===== config.mk =====
export PLATFORM = ihp-sg13g2
export DESIGN_NAME = riscv_zero_hazard_ctrl
export DESIGN_NICKNAME = d
export VERILOG_FILES = /design/src/rtl/riscv_zero_pkg.sv /design/src/rtl/riscv_zero_sat_counter.sv /design/src/rtl/riscv_zero_hazard_ctrl.sv
export SDC_FILE = /design/constraint.sdc
export NUM_CORES = 1
export LEC_CHECK = 0
export ABC_AREA = 1
export BUFFER_PORTS_ARGS = -buffer_cell sg13g2_buf_2
export CAP_MARGIN = 30
export CORE_ASPECT_RATIO = 1.4
export CORE_MARGIN = 20
export CORE_UTILIZATION = 50
export CTS_BUF_LIST = sg13g2_buf_16
export CTS_CLUSTER_SIZE = 5
export DETAILED_ROUTE_END_ITERATION = 12
export PLACE_DENSITY = 0.82
export SLEW_MARGIN = 20
export SYNTH_ARGS = -nofsm -noshare
export SYNTH_HDL_FRONTEND = slang
export SYNTH_SLANG_ARGS = --single-unit

===== constraint.sdc =====
create_clock -name clk -period 1.63 [get_ports clk]
set_clock_uncertainty 0.05 [all_clocks]
set_input_delay 0.163 -clock clk [delete_from_list [all_inputs] [get_ports clk]]
set_output_delay 0.163 -clock clk [all_outputs]
set_load 0.05 [all_outputs]

===== src/rtl/riscv_zero_pkg.sv =====
// Shared definitions for the riscv_zero pipeline control logic:
// writeback-source and forwarding-select encodings plus the shadow-slot
// record kept for each in-flight stage.
package riscv_zero_pkg;

    // Register address width carried inside a shadow slot.
    localparam int SLOT_RA_W = 5;

    // decode writeback_source value that marks a load result
    localparam logic [1:0] WB_SRC_LOAD = 2'b01;

    // EX operand select encodings
    localparam logic [1:0] FWD_RF    = 2'b00;
    localparam logic [1:0] FWD_EXMEM = 2'b01;
    localparam logic [1:0] FWD_MEMWB = 2'b10;

    // One in-flight instruction as seen by the hazard logic
    typedef struct packed {
        logic                 valid;
        logic [SLOT_RA_W-1:0] rd;
        logic                 we;
        logic                 is_load;
    } slot_t;

    // True when a slot will write register rs and the reader actually uses it
    function automatic logic slot_hit(input slot_t s, input logic [SLOT_RA_W-1:0] rs,
                                      input logic use_rs);
        return s.valid && s.we && (s.rd == rs) && use_rs;
    endfunction

endpackage


===== src/rtl/riscv_zero_sat_counter.sv =====
// Saturating up-counter: counts enabled cycles and sticks at all-ones.
module riscv_zero_sat_counter #(
    parameter int CNT_W = 16
) (
    input  logic             clk,
    input  logic             reset,
    input  logic             i_en,
    output logic [CNT_W-1:0] o_count
);

    logic [CNT_W-1:0] r_count;

    // Increment on enable unless already saturated
    always_ff @(posedge clk) begin
        if (reset) begin
            r_count <= '0;
        end else if (i_en && (r_count != {CNT_W{1'b1}})) begin
            r_count <= r_count + 1'b1;
        end
    end

    assign o_count = r_count;

endmodule


===== src/rtl/riscv_zero_hazard_ctrl.sv =====
// Pipeline hazard controller for the five-stage riscv_zero core.
// Tracks destination registers in flight in EX/MEM/WB and derives stall,
// bubble, flush, memory-hold and registered forwarding selects.
module riscv_zero_hazard_ctrl
    import riscv_zero_pkg::*;
#(
    parameter int RA_W  = 5,
    parameter int CNT_W = 16
) (
    input  logic             clk,
    input  logic             reset,
    input  logic             id_valid,
    input  logic [RA_W-1:0]  id_rs1,
    input  logic [RA_W-1:0]  id_rs2,
    input  logic             id_use_rs1,
    input  logic             id_use_rs2,
    input  logic [RA_W-1:0]  id_rd,
    input  logic             id_wb_enable,
    input  logic [1:0]       id_wb_source,
    input  logic             ex_redirect,
    input  logic             dmem_busy,
    output logic             stall_if,
    output logic             stall_id,
    output logic             bubble_ex,
    output logic             flush_id,
    output logic             hold_mem,
    output logic [1:0]       fwd_a,
    output logic [1:0]       fwd_b,
    output logic [CNT_W-1:0] loaduse_cnt,
    output logic [CNT_W-1:0] flush_cnt
);

    // Shadow pipeline state and forwarding selects
    slot_t      r_ex, r_mem, r_wb;
    logic [1:0] r_fwd_a, r_fwd_b;

    slot_t      w_ex_next, w_mem_next, w_wb_next;
    logic [1:0] w_fwd_a_next, w_fwd_b_next;

    slot_t      w_id_slot;
    logic       w_hit_ex_rs1, w_hit_ex_rs2, w_hit_mem_rs1, w_hit_mem_rs2;
    logic       w_load_use;
    logic [1:0] w_fwd_a_calc, w_fwd_b_calc;
    logic       w_loaduse_inc, w_flush_inc;

    // Decode view of the ID instruction; writes to x0 never create a hazard
    assign w_id_slot.valid   = id_valid;
    assign w_id_slot.rd      = id_rd;
    assign w_id_slot.we      = id_wb_enable && (id_rd != '0);
    assign w_id_slot.is_load = (id_wb_source == WB_SRC_LOAD);

    assign w_hit_ex_rs1  = slot_hit(r_ex,  id_rs1, id_use_rs1);
    assign w_hit_ex_rs2  = slot_hit(r_ex,  id_rs2, id_use_rs2);
    assign w_hit_mem_rs1 = slot_hit(r_mem, id_rs1, id_use_rs1);
    assign w_hit_mem_rs2 = slot_hit(r_mem, id_rs2, id_use_rs2);

    // A load in EX cannot forward yet, so a dependent ID instruction must wait
    assign w_load_use = id_valid && r_ex.is_load && (w_hit_ex_rs1 || w_hit_ex_rs2);

    // Youngest producer wins: EX/MEM result before MEM/WB result
    assign w_fwd_a_calc = (w_hit_ex_rs1 && !r_ex.is_load) ? FWD_EXMEM :
                          w_hit_mem_rs1                   ? FWD_MEMWB : FWD_RF;
    assign w_fwd_b_calc = (w_hit_ex_rs2 && !r_ex.is_load) ? FWD_EXMEM :
                          w_hit_mem_rs2                   ? FWD_MEMWB : FWD_RF;

    // Prioritised control: memory busy, then redirect, then load-use, then advance
    always_comb begin
        stall_if      = 1'b0;
        stall_id      = 1'b0;
        bubble_ex     = 1'b0;
        flush_id      = 1'b0;
        hold_mem      = 1'b0;
        w_loaduse_inc = 1'b0;
        w_flush_inc   = 1'b0;
        w_ex_next     = '0;
        w_mem_next    = r_ex;
        w_wb_next     = r_mem;
        w_fwd_a_next  = FWD_RF;
        w_fwd_b_next  = FWD_RF;

        if (reset) begin
            // outputs stay 0; registers are cleared by the sequential block
        end else if (dmem_busy) begin
            // Redirect is dropped here; the branch re-asserts it once EX moves
            stall_if     = 1'b1;
            stall_id     = 1'b1;
            hold_mem     = 1'b1;
            w_ex_next    = r_ex;
            w_mem_next   = r_mem;
            w_wb_next    = '0;
            w_fwd_a_next = r_fwd_a;
            w_fwd_b_next = r_fwd_b;
        end else if (ex_redirect) begin
            flush_id    = 1'b1;
            bubble_ex   = 1'b1;
            w_flush_inc = 1'b1;
        end else if (w_load_use) begin
            stall_if      = 1'b1;
            stall_id      = 1'b1;
            bubble_ex     = 1'b1;
            w_loaduse_inc = 1'b1;
        end else begin
            w_ex_next    = w_id_slot;
            w_fwd_a_next = w_fwd_a_calc;
            w_fwd_b_next = w_fwd_b_calc;
        end
    end

    // Shadow slots and forwarding select registers
    always_ff @(posedge clk) begin
        if (reset) begin
            r_ex    <= '0;
            r_mem   <= '0;
            r_wb    <= '0;
            r_fwd_a <= FWD_RF;
            r_fwd_b <= FWD_RF;
        end else begin
            r_ex    <= w_ex_next;
            r_mem   <= w_mem_next;
            r_wb    <= w_wb_next;
            r_fwd_a <= w_fwd_a_next;
            r_fwd_b <= w_fwd_b_next;
        end
    end

    // The WB slot is drained while memory is stalled, so no retire is double-counted
    a_wb_drained_after_busy: assert property (@(posedge clk) disable iff (reset)
        $past(dmem_busy) |-> !r_wb.valid);

    assign fwd_a = r_fwd_a;
    assign fwd_b = r_fwd_b;

    riscv_zero_sat_counter #(.CNT_W(CNT_W)) u_loaduse_cnt (
        .clk     (clk),
        .reset   (reset),
        .i_en    (w_loaduse_inc),
        .o_count (loaduse_cnt)
    );

    riscv_zero_sat_counter #(.CNT_W(CNT_W)) u_flush_cnt (
        .clk     (clk),
        .reset   (reset),
        .i_en    (w_flush_inc),
        .o_count (flush_cnt)
    );

endmodule


==> results of run 1 <==
-- power groups by stage --
stage               Clock (uW)  Combinational, uW  Sequential, uW
finish                    1190                162            1730
global route              1270                176            1730
detailed placement           0                145            1740
CTS                       1220                150            1730
global placement             0                142            1740
floorplan                    0               84.2            1750
-- final timing paths --
path / to / from / slack (ns)
max reg2reg: u_loaduse_cnt.o_count[4] / r_ex[7] / -0.09
max: u_loaduse_cnt.o_count[4] / r_ex[7] / -0.09
min: u_flush_cnt.o_count[10] / reset / 0.13
min reg2reg: fwd_b[0] / fwd_b[0] / 0.25
-- cell families after synthesis --
family | after synthesis | share of synthesized area
other | 1 | 0.001364
DFF | 51 | 0.4695
and+or+nand+nor | 196 | 0.3140
xor gates and xnor gates | 28 | 0.07637
AOI/OAI and AO/OA | 45 | 0.07740
buffers and inverters | 52 | 0.06137
-- per-layer routing --
metal / part of all wire / global-route usage / wire, um / up-vias
Metal5: 0 / 0 / 0 / -
Metal4: 0.067 / 0.002956 / 803 / 0
Metal3: 0.37 / 0.1028 / 4357 / 115
Metal2: 0.57 / 0.2237 / 6745 / 1297
Metal1: - / - / - / 1563
-- cell usage after synthesis, drive strengths merged --
cell | n | area share
nand2 | 86 | 0.12
dfrbpq | 51 | 0.47
inv | 43 | 0.044
nor2 | 40 | 0.057
nand3 | 28 | 0.048
o21ai | 25 | 0.043
xnor2 | 20 | 0.055
a21oi | 19 | 0.032
nor2b | 12 | 0.025
nor3 | 10 | 0.021
buf | 9 | 0.017
nand2b | 8 | 0.015
xor2 | 8 | 0.022
nand4 | 5 | 0.010
nand3b | 2 | 0.0048
nor4 | 2 | 0.0041
a21o | 1 | 0.0024
and3 | 1 | 0.0024
or2 | 1 | 0.0017
or4 | 1 | 0.0027
tiehi | 1 | 0.0014
-- layout make-up --
type,instances,area [um^2]
fill,453,2622
timing repair buffer,139,1263
tie,51,370.1
inverter,43,243.1
clock buffer,9,408.2
multi-input combinational,269,2718
clock inverter,7,38.10
sequential,51,2518
-- flip-flops by register name (all words and copies together), names as in the netlist --
signal                 cells
r_ex                       8
r_mem                      7
fwd_b                      2
u_flush_cnt.o_count       16
u_loaduse_cnt.o_count     16
fwd_a                      2
-- what timing repair did --
item | 4_1_cts | 5_1_grt
pin swaps | 6 | 26
cloned | 0 | 0
setup buffers | 32 | 31
endpoints found under the setup margin | 14 | 36
resized for setup | 12 | 59
-- critical path: cells and delay by family (launching register included) --
kind,cells,cell delay [ns]
flip-flops,1,0.20
buffers and inverters,4,0.38
AND/OR/NAND/NOR,11,0.98
-- stage by stage --
stage,std cells,util,setup TNS (ns),instance area (um^2),hold slack (ns)
after floorplan,423,-,-2.588,5761,0.1717
after global placement,506,0.6341,0,6456,0.2411
after detailed placement,506,0.6341,-0.2872,6456,0.2457
after CTS,554,0.7052,-0.007039,7180,0.1098
after global routing,569,0.7425,-3.136,7559,0.1291
final,569,0.7425,-1.046,7559,0.1282
==> impl_metrics.py, run 1 <==
metrics = {
    "outcome": {
        "status": "finished with violations",
        "violations": "setup timing",
    },
    "route": {
        "drc": 0,
        "via_per_inst": 5.228,
        "dr.first_iter.drc_count": 144,
        "firstDrtPassIters": 4,
        "wl_per_cell_um": 20.93,
        "drt-total-wl_um": 11910,
        "postRouteAntennaNets": 0,
        "vias": 2975,
    },
    "worst_hold_path": {
        "hp-class": "primary input to register",
        "min_delay_path_depth": 2,
    },
    "synth": {
        "syn-instance-count": 373,
        "yosys_warnings": 1,
        "syn_area_per_cell_um2": 14.27,
        "yosysSeqAreaShare": 0.4695,
        "synth.ff_latch_count": 51,
        "synth_area_um2": 5322,
        "synth_cell_types": 30,
    },
    "place": {
        "dpl.hpwl_um": 8199,
        "gp_congestion": 0.5612,
        "dpl_worst_slack_ns": -0.04269,
        "numPortBuffers": 65,
    },
    "clock_tree": {
        "cts_tree": "done",
        "clock_sinks": 51,
        "clockRootBuffer": "buf_16",
        "htree_levels": 3,
        "cts_buffers": 9,
        "clk_latency_ns": 0.16,
        "cts.path.max_buffers": 2,
        "ctsHoldBuffers": 0,
        "clk_pin_slew_ns": 0.02,
    },
    "global_routing": {
        "grt_pass1_vias": 2747,
        "grt_pass1_wl_um": 17880,
        "grt_overflow": 0,
        "track_usage": 0.07866,
        "antenna_found_initial": 0,
        "grt_max_degree": 9,
    },
    "pwr": {
        "combPwrFrac": 0.052,
        "p_int_uw": 2593,
        "switching_power_uw": 491.6,
        "swShare": 0.1593,
        "p_seq_frac": 0.561,
        "clkPwrFrac": 0.387,
        "power_uw": 3085,
        "power.density_nw_per_um2": 408.1,
        "vdd_drop_max_v": 0.003083,
        "p_leak_uw": 0.2187,
    },
    "timing": {
        "worst_pin_slew_ns": 0.2632,
        "max-slew-margin-rel": 0.8950,
        "fanout_violations": 0,
        "finalCriticalPeriod_ns": 1.723,
        "setup_violations": 17,
        "max_freq_mhz": 580.3,
        "rsz0062_at_grt": "true",
        "fin_ws_ns": -0.09321,
        "finalCritPeriodShare": 1.057,
        "final-hold-violation-count": 0,
        "slew_viol_final": 0,
    },
    "floorplanning": {
        "initial_core_util": 0.5227,
        "die_y_um": 162.1,
        "io_pins": 66,
        "n_tap_cell": 0,
        "die_area_um2": 20610,
        "core_um2": 10180,
        "rows": 31,
        "die_w_um": 127.2,
    },
    "finish": {
        "antenna_cells": 0,
        "final_cell_mix": "buf_2 (74), buf_1 (56), tiehi (51)",
        "final_common_cell": "buf_2",
        "drive_above_1_share": 0.3216,
        "final_nets": 589,
        "syn_to_final_growth_pct": 42.04,
    },
    "critical_path": {
        "cpPeakStageDelay_ns": 0.20,
        "crit_chain": "nand3_1 > nor4_2 > nand4_1 > buf_2 > nand2_2 > nand2_2 > nor2b_2 > inv_2 > nor2_2 > buf_1 > nand2_2 > nand2_2 > buf_8 > nand2_2 > nor2b_2",
        "slowest_stage": "dfrbpq_2",
        "crit_type": "register to register",
        "critPathMaxFanout": 5,
        "worstSetupStartpointType": "register",
        "required_ns": 1.63,
        "cp-end-kind": "register",
        "rr_worst_depth": 15,
        "critPathMostFrequentCell": "nand2_2",
        "cp_data_arrival_time_ns": 1.72,
    },
    "flow_run": {
        "maxCapViolCount": 0,
    },
}
No activity file was read; power rests on OpenSTA's default activity.
==> run 2, diff against run 1 <==
--- a/config.mk
+++ b/config.mk
@@ -10,11 +10,12 @@
 export CAP_MARGIN = 30
 export CORE_ASPECT_RATIO = 1.4
 export CORE_MARGIN = 20
-export CORE_UTILIZATION = 50
+export CORE_UTILIZATION = 37
 export CTS_BUF_LIST = sg13g2_buf_16
 export CTS_CLUSTER_SIZE = 5
 export DETAILED_ROUTE_END_ITERATION = 12
-export PLACE_DENSITY = 0.82
+export GPL_ROUTABILITY_DRIVEN = 0
+export PLACE_DENSITY = 0.64
 export SLEW_MARGIN = 20
 export SYNTH_ARGS = -nofsm -noshare
 export SYNTH_HDL_FRONTEND = slang
==> run 2 against run 1 <==
Effect of this change:
- the flow still finishes with violations (setup timing)
- flip-flop and latch count unchanged
- worst setup slack gained 0.048 ns
- sequential power about the same
- critical path depth shrank 6
- sequential share of layout area increased by 0.12 points
- critical path type is now register to output pin
- highest routed layer unchanged
==> impl_metrics.py, run 2 (synthesized netlist as in run 1, its figures left out) <==
metrics = {
    "outcome": {
        "status": "finished with violations",
        "violations": "setup timing",
    },
    "floorplanning": {
        "initial_core_util": 0.3880,
        "die_w_um": 141.4,
        "die_area_um2": 25710,
        "n_tap_cell": 0,
        "io_pins": 66,
        "core_um2": 13720,
        "die_y_um": 181.9,
        "rows": 36,
    },
    "finish": {
        "drive_above_1_share": 0.3116,
        "syn_to_final_growth_pct": 41.53,
        "final_nets": 590,
        "utilization": 0.5491,
        "antenna_cells": 0,
        "fill_cells": 800,
        "fin_area_um2": 7532,
        "final_cell_mix": "buf_2 (70), buf_1 (60), tiehi (51)",
        "final_common_cell": "buf_2",
    },
    "route": {
        "dr.first_iter.drc_count": 137,
        "wl_per_cell_um": 20.33,
        "vias": 2844,
        "via_per_inst": 5.007,
        "firstDrtPassIters": 4,
        "drc": 0,
        "drt-total-wl_um": 11550,
        "postRouteAntennaNets": 0,
    },
    "critical_path": {
        "cp_data_arrival_time_ns": 1.46,
        "critPathMaxFanout": 4,
        "worstSetupStartpointType": "register",
        "cpPeakStageDelay_ns": 0.22,
        "cp_top_family": "simple AND/OR/NAND/NOR gates",
        "crit_chain": "nand3_1 > nor4_1 > nand4_1 > nand2_2 > nand2_2 > nor2b_2 > inv_2 > o21ai_1 > buf_4",
        "crit_type": "register to output pin",
        "critPathMostFrequentCell": "nand2_2",
        "required_ns": 1.42,
        "path_buf_inv": 2,
        "slowest_stage": "nand4_1",
        "cp-end-kind": "output pin",
    },
    "global_routing": {
        "grt_pass1_wl_um": 17190,
        "grt_max_degree": 9,
        "grt_overflow": 0,
        "track_usage": 0.06096,
        "grt_pass1_vias": 2637,
        "antenna_found_initial": 0,
    },
    "pwr": {
        "vdd_drop_max_v": 0.01148,
        "p_leak_uw": 0.4258,
        "power_uw": 3089,
        "power.density_nw_per_um2": 410.1,
    },
    "clock_tree": {
        "htree_levels": 3,
        "cts.path.max_buffers": 2,
        "clockRootBuffer": "buf_16",
        "clk_pin_slew_ns": 0.02,
        "cts_tree": "done",
        "clk_latency_ns": 0.17,
        "cts_buffers": 9,
        "clock_sinks": 51,
        "ctsHoldBuffers": 0,
    },
    "timing": {
        "finalCritPeriodShare": 1.028,
        "rsz0062_at_grt": "true",
        "worst_pin_slew_ns": 0.2664,
        "setup_violations": 8,
        "slew_viol_final": 0,
        "fin_tns_setup_ns": -0.1417,
        "max_freq_mhz": 597.0,
        "finalCriticalPeriod_ns": 1.675,
        "max-slew-margin-rel": 0.8938,
        "fin_ws_ns": -0.04500,
        "final-hold-violation-count": 0,
        "fanout_violations": 0,
    },
    "flow_run": {
        "maxCapViolCount": 0,
    },
    "place": {
        "dpl.hpwl_um": 8742,
        "placed_area_um2": 6499,
        "numPortBuffers": 65,
    },
    "worst_hold_path": {
        "hp-class": "primary input to register",
    },
}
-- run 2: cell types whose count changed in the layout (fill, tap and decap cells not counted), sizes merged --
| cell | delta |
|---|---|
| inv | -2 |
| buf | +1 |
-- run 2: layout make-up --
type / count / area, um^2 / area share
Timing Repair Buffer: 140 / 1270 / 0.1686
Tie cell: 51 / 370.1 / 0.04914
Multi-Input combinational cell: 269 / 2693 / 0.3575
Clock buffer: 9 / 408.2 / 0.05420
Sequential cell: 51 / 2518 / 0.3344
Clock inverter: 5 / 27.22 / 0.003614
Inverter: 43 / 244.9 / 0.03252
-- run 2: final timing paths --
check | endpoint | from | cells after the start | slack, ns
max | stall_id | r_ex[1] | 9 | -0.04
min | u_flush_cnt.o_count[10] | reset | 2 | 0.10
max reg2reg | u_loaduse_cnt.o_count[9] | r_ex[1] | 13 | -0.03
min reg2reg | u_loaduse_cnt.o_count[3] | u_loaduse_cnt.o_count[3] | 2 | 0.25
-- run 2: metrics by stage --
stage          hold WS (ns)  setup WS (ns)  cells
2_1_floorplan        0.1717        -0.1420    423
3_3_place_gp         0.2464       -0.01187    510
3_5_place_dp         0.2486       -0.05458    510
4_1_cts             0.08750       0.006290    543
5_1_grt              0.1016        -0.1619    568
6_report             0.1021       -0.04500    568
-- run 2: repair_timing --
| item | CTS | global route |
|---|---|---|
| gates resized for setup | 11 | 54 |
| endpoints found under the setup margin | 20 | 36 |
| pin swaps | 4 | 31 |
| setup buffers | 19 | 31 |
-- run 2: power breakdown --
| group | internal, uW | total, uW | switching, uW |
|---|---|---|---|
| Combinational | 59.6 | 161 | 101 |
| Clock | 812 | 1200 | 388 |
| Sequential | 1720 | 1730 | 9.38 |
| Total | 2590 | 3090 | 498 |
-- run 2: routing by layer --
layer   part of all wire  wire length, um  GRT usage  vias up
Metal4             0.028              329   0.004828        0
Metal2              0.60             6946     0.1686     1218
Metal1                 -                -          -     1567
Metal5                 0                0          0        -
Metal3              0.37             4269    0.08092       59
==> run 3, diff against run 2 <==
--- a/config.mk
+++ b/config.mk
@@ -15,7 +15,8 @@
 export CTS_CLUSTER_SIZE = 5
 export DETAILED_ROUTE_END_ITERATION = 12
 export GPL_ROUTABILITY_DRIVEN = 0
-export PLACE_DENSITY = 0.64
+export GPL_TIMING_DRIVEN = 0
+export PLACE_DENSITY = 0.62
 export SLEW_MARGIN = 20
 export SYNTH_ARGS = -nofsm -noshare
 export SYNTH_HDL_FRONTEND = slang
==> constraint.sdc (replaced) <==
create_clock -name clk -period 1.9 [get_ports clk]
set_clock_uncertainty 0.05 [all_clocks]
set_input_delay 0.19 -clock clk [delete_from_list [all_inputs] [get_ports clk]]
set_output_delay 0.19 -clock clk [all_outputs]
set_load 0.05 [all_outputs]
==> run 3 against run 2 <==
Effect of this change:
- the run now ends clean
- register-to-register slack gained 0.16 ns
- power fell by 14%
- via count decreased by 5.7%
- first-iteration DRC count is 21% lower
- critical path depth up 2
- worst setup slack better by 0.17 ns
- combinational power decreased by 20%
- worst hold slack improved by 0.021 ns
- routed wire length is 2.5% lower
- largest power group unchanged
- highest routed layer unchanged
==> impl_metrics.py, run 3 (synthesized netlist as in run 1, its figures left out) <==
metrics = {
    "timing": {
        "max_freq_mhz": 562.0,
        "worst_pin_slew_ns": 0.3422,
        "finalCriticalPeriod_ns": 1.779,
        "slew_viol_final": 0,
        "fin_tns_setup_ns": 0,
        "max-slew-margin-rel": 0.8635,
        "hold_slack_ns": 0.1233,
        "setup_violations": 0,
        "fanout_violations": 0,
        "finalCritPeriodShare": 0.9365,
        "final-hold-violation-count": 0,
    },
    "route": {
        "wl_per_cell_um": 21.41,
        "wl_metal2_um": 6621,
        "via_per_inst": 5.101,
        "firstDrtPassIters": 4,
        "metal4_length_um": 154,
        "drt-total-wl_um": 11260,
        "vias": 2683,
        "postRouteAntennaNets": 0,
        "dr.first_iter.drc_count": 108,
        "drc": 0,
        "detailroute.wirelength.metal3_um": 4484,
    },
    "clock_tree": {
        "cts_buffers": 9,
        "clk_pin_slew_ns": 0.02,
        "clk_latency_ns": 0.17,
        "ctsHoldBuffers": 0,
        "htree_levels": 3,
        "clock_sinks": 51,
        "cts_tree": "done",
        "cts.path.max_buffers": 2,
        "clockRootBuffer": "buf_16",
    },
    "global_routing": {
        "grt_pass1_wl_um": 17020,
        "grt_overflow": 0,
        "grt_pass1_vias": 2630,
        "grt_max_degree": 9,
        "track_usage": 0.06104,
        "antenna_found_initial": 0,
    },
    "critical_path": {
        "regToRegSetupSlack_ns": 0.13,
        "worstSetupStartpointType": "register",
        "required_ns": 1.66,
        "cp_data_arrival_time_ns": 1.54,
        "cp-end-kind": "output pin",
        "regToRegStartpoint": "u_flush_cnt.o_count[0]",
        "startpoint": "r_ex[5]",
        "rr_worst_depth": 17,
        "crit_type": "register to output pin",
        "critPathMaxFanout": 3,
    },
    "place": {
        "dpl.hpwl_um": 8938,
        "numPortBuffers": 65,
    },
    "floorplanning": {
        "die_area_um2": 25710,
        "die_y_um": 181.9,
        "initial_core_util": 0.3880,
        "die_w_um": 141.4,
        "io_pins": 66,
        "rows": 36,
        "n_tap_cell": 0,
        "core_um2": 13720,
    },
    "finish": {
        "syn_to_final_growth_pct": 30.48,
        "drive_above_1_share": 0.2148,
        "antenna_cells": 0,
        "final_nets": 548,
        "final_common_cell": "nand2_1",
        "final_cell_mix": "nand2_1 (76), buf_2 (64), tiehi (51)",
    },
    "pwr": {
        "vdd_drop_max_v": 0.006291,
        "p_leak_uw": 0.4502,
        "power.density_nw_per_um2": 380.9,
        "power_uw": 2645,
    },
    "outcome": {
        "status": "finished clean",
    },
    "worst_hold_path": {
        "hp-class": "primary input to register",
        "min_delay_path_depth": 2,
        "holdCritStartpoint": "reset",
    },
    "flow_run": {
        "maxCapViolCount": 0,
    },
}
## run 3: through the flow
stage | setup slack (ns) | instance area (um^2) | std cells | utilization
final | 0.1206 | 6944 | 526 | 0.5062
after global routing | -0.01409 | 6944 | 526 | 0.5062
after CTS | -0.01859 | 6826 | 517 | 0.4976
after detailed placement | -0.2467 | 6340 | 497 | 0.4622
after global placement | -0.06333 | 6274 | 488 | 0.4574
after floorplan | 0.01954 | 5685 | 423 | -
## run 3: timing repair
action	in CTS	in global routing
pin swaps	4	9
setup buffers	6	10
endpoints found under the setup margin	21	29
resized for setup	3	16
## run 3: layer usage
metal	track usage	vias to the layer above	part of all wire
Metal5	0	-	0
Metal4	0	0	0.014
Metal3	0.08343	34	0.40
Metal2	0.1706	1164	0.59
Metal1	-	1485	-
## run 3: area by class of cell
cell class	count	area [um^2]
Timing Repair Buffer	90	805.6
Clock buffer	9	408.2
Inverter	43	235.9
Clock inverter	5	27.22
Sequential cell	51	2508
Buffer	8	81.65
Tie cell	51	370.1
Multi-Input combinational cell	269	2508
Fill cell	850	6773
## run 3: worst paths after layout
check	end
worst max-delay path	stall_if
worst min-delay path	u_flush_cnt.o_count[14]
worst max register to register	u_flush_cnt.o_count[1]
worst min register to register	fwd_a[0]
## run 3: critical path, stage by stage (launching register included)
cell      delay [ns]
dfrbpq_1        0.19
inv_1           0.08
nor2_1          0.05
nor4_1          0.17
nand4_1         0.19
nand2_1         0.08
nand2_1         0.09
nor2b_2         0.08
inv_1           0.06
o21ai_1         0.15
buf_1           0.11
buf_4           0.12
## run 3: where the power goes
group          internal [uW]  total [uW]  switching (uW)
registers               1470        1480            8.66
logic                   46.3         129            82.9
clock network            696        1030             336
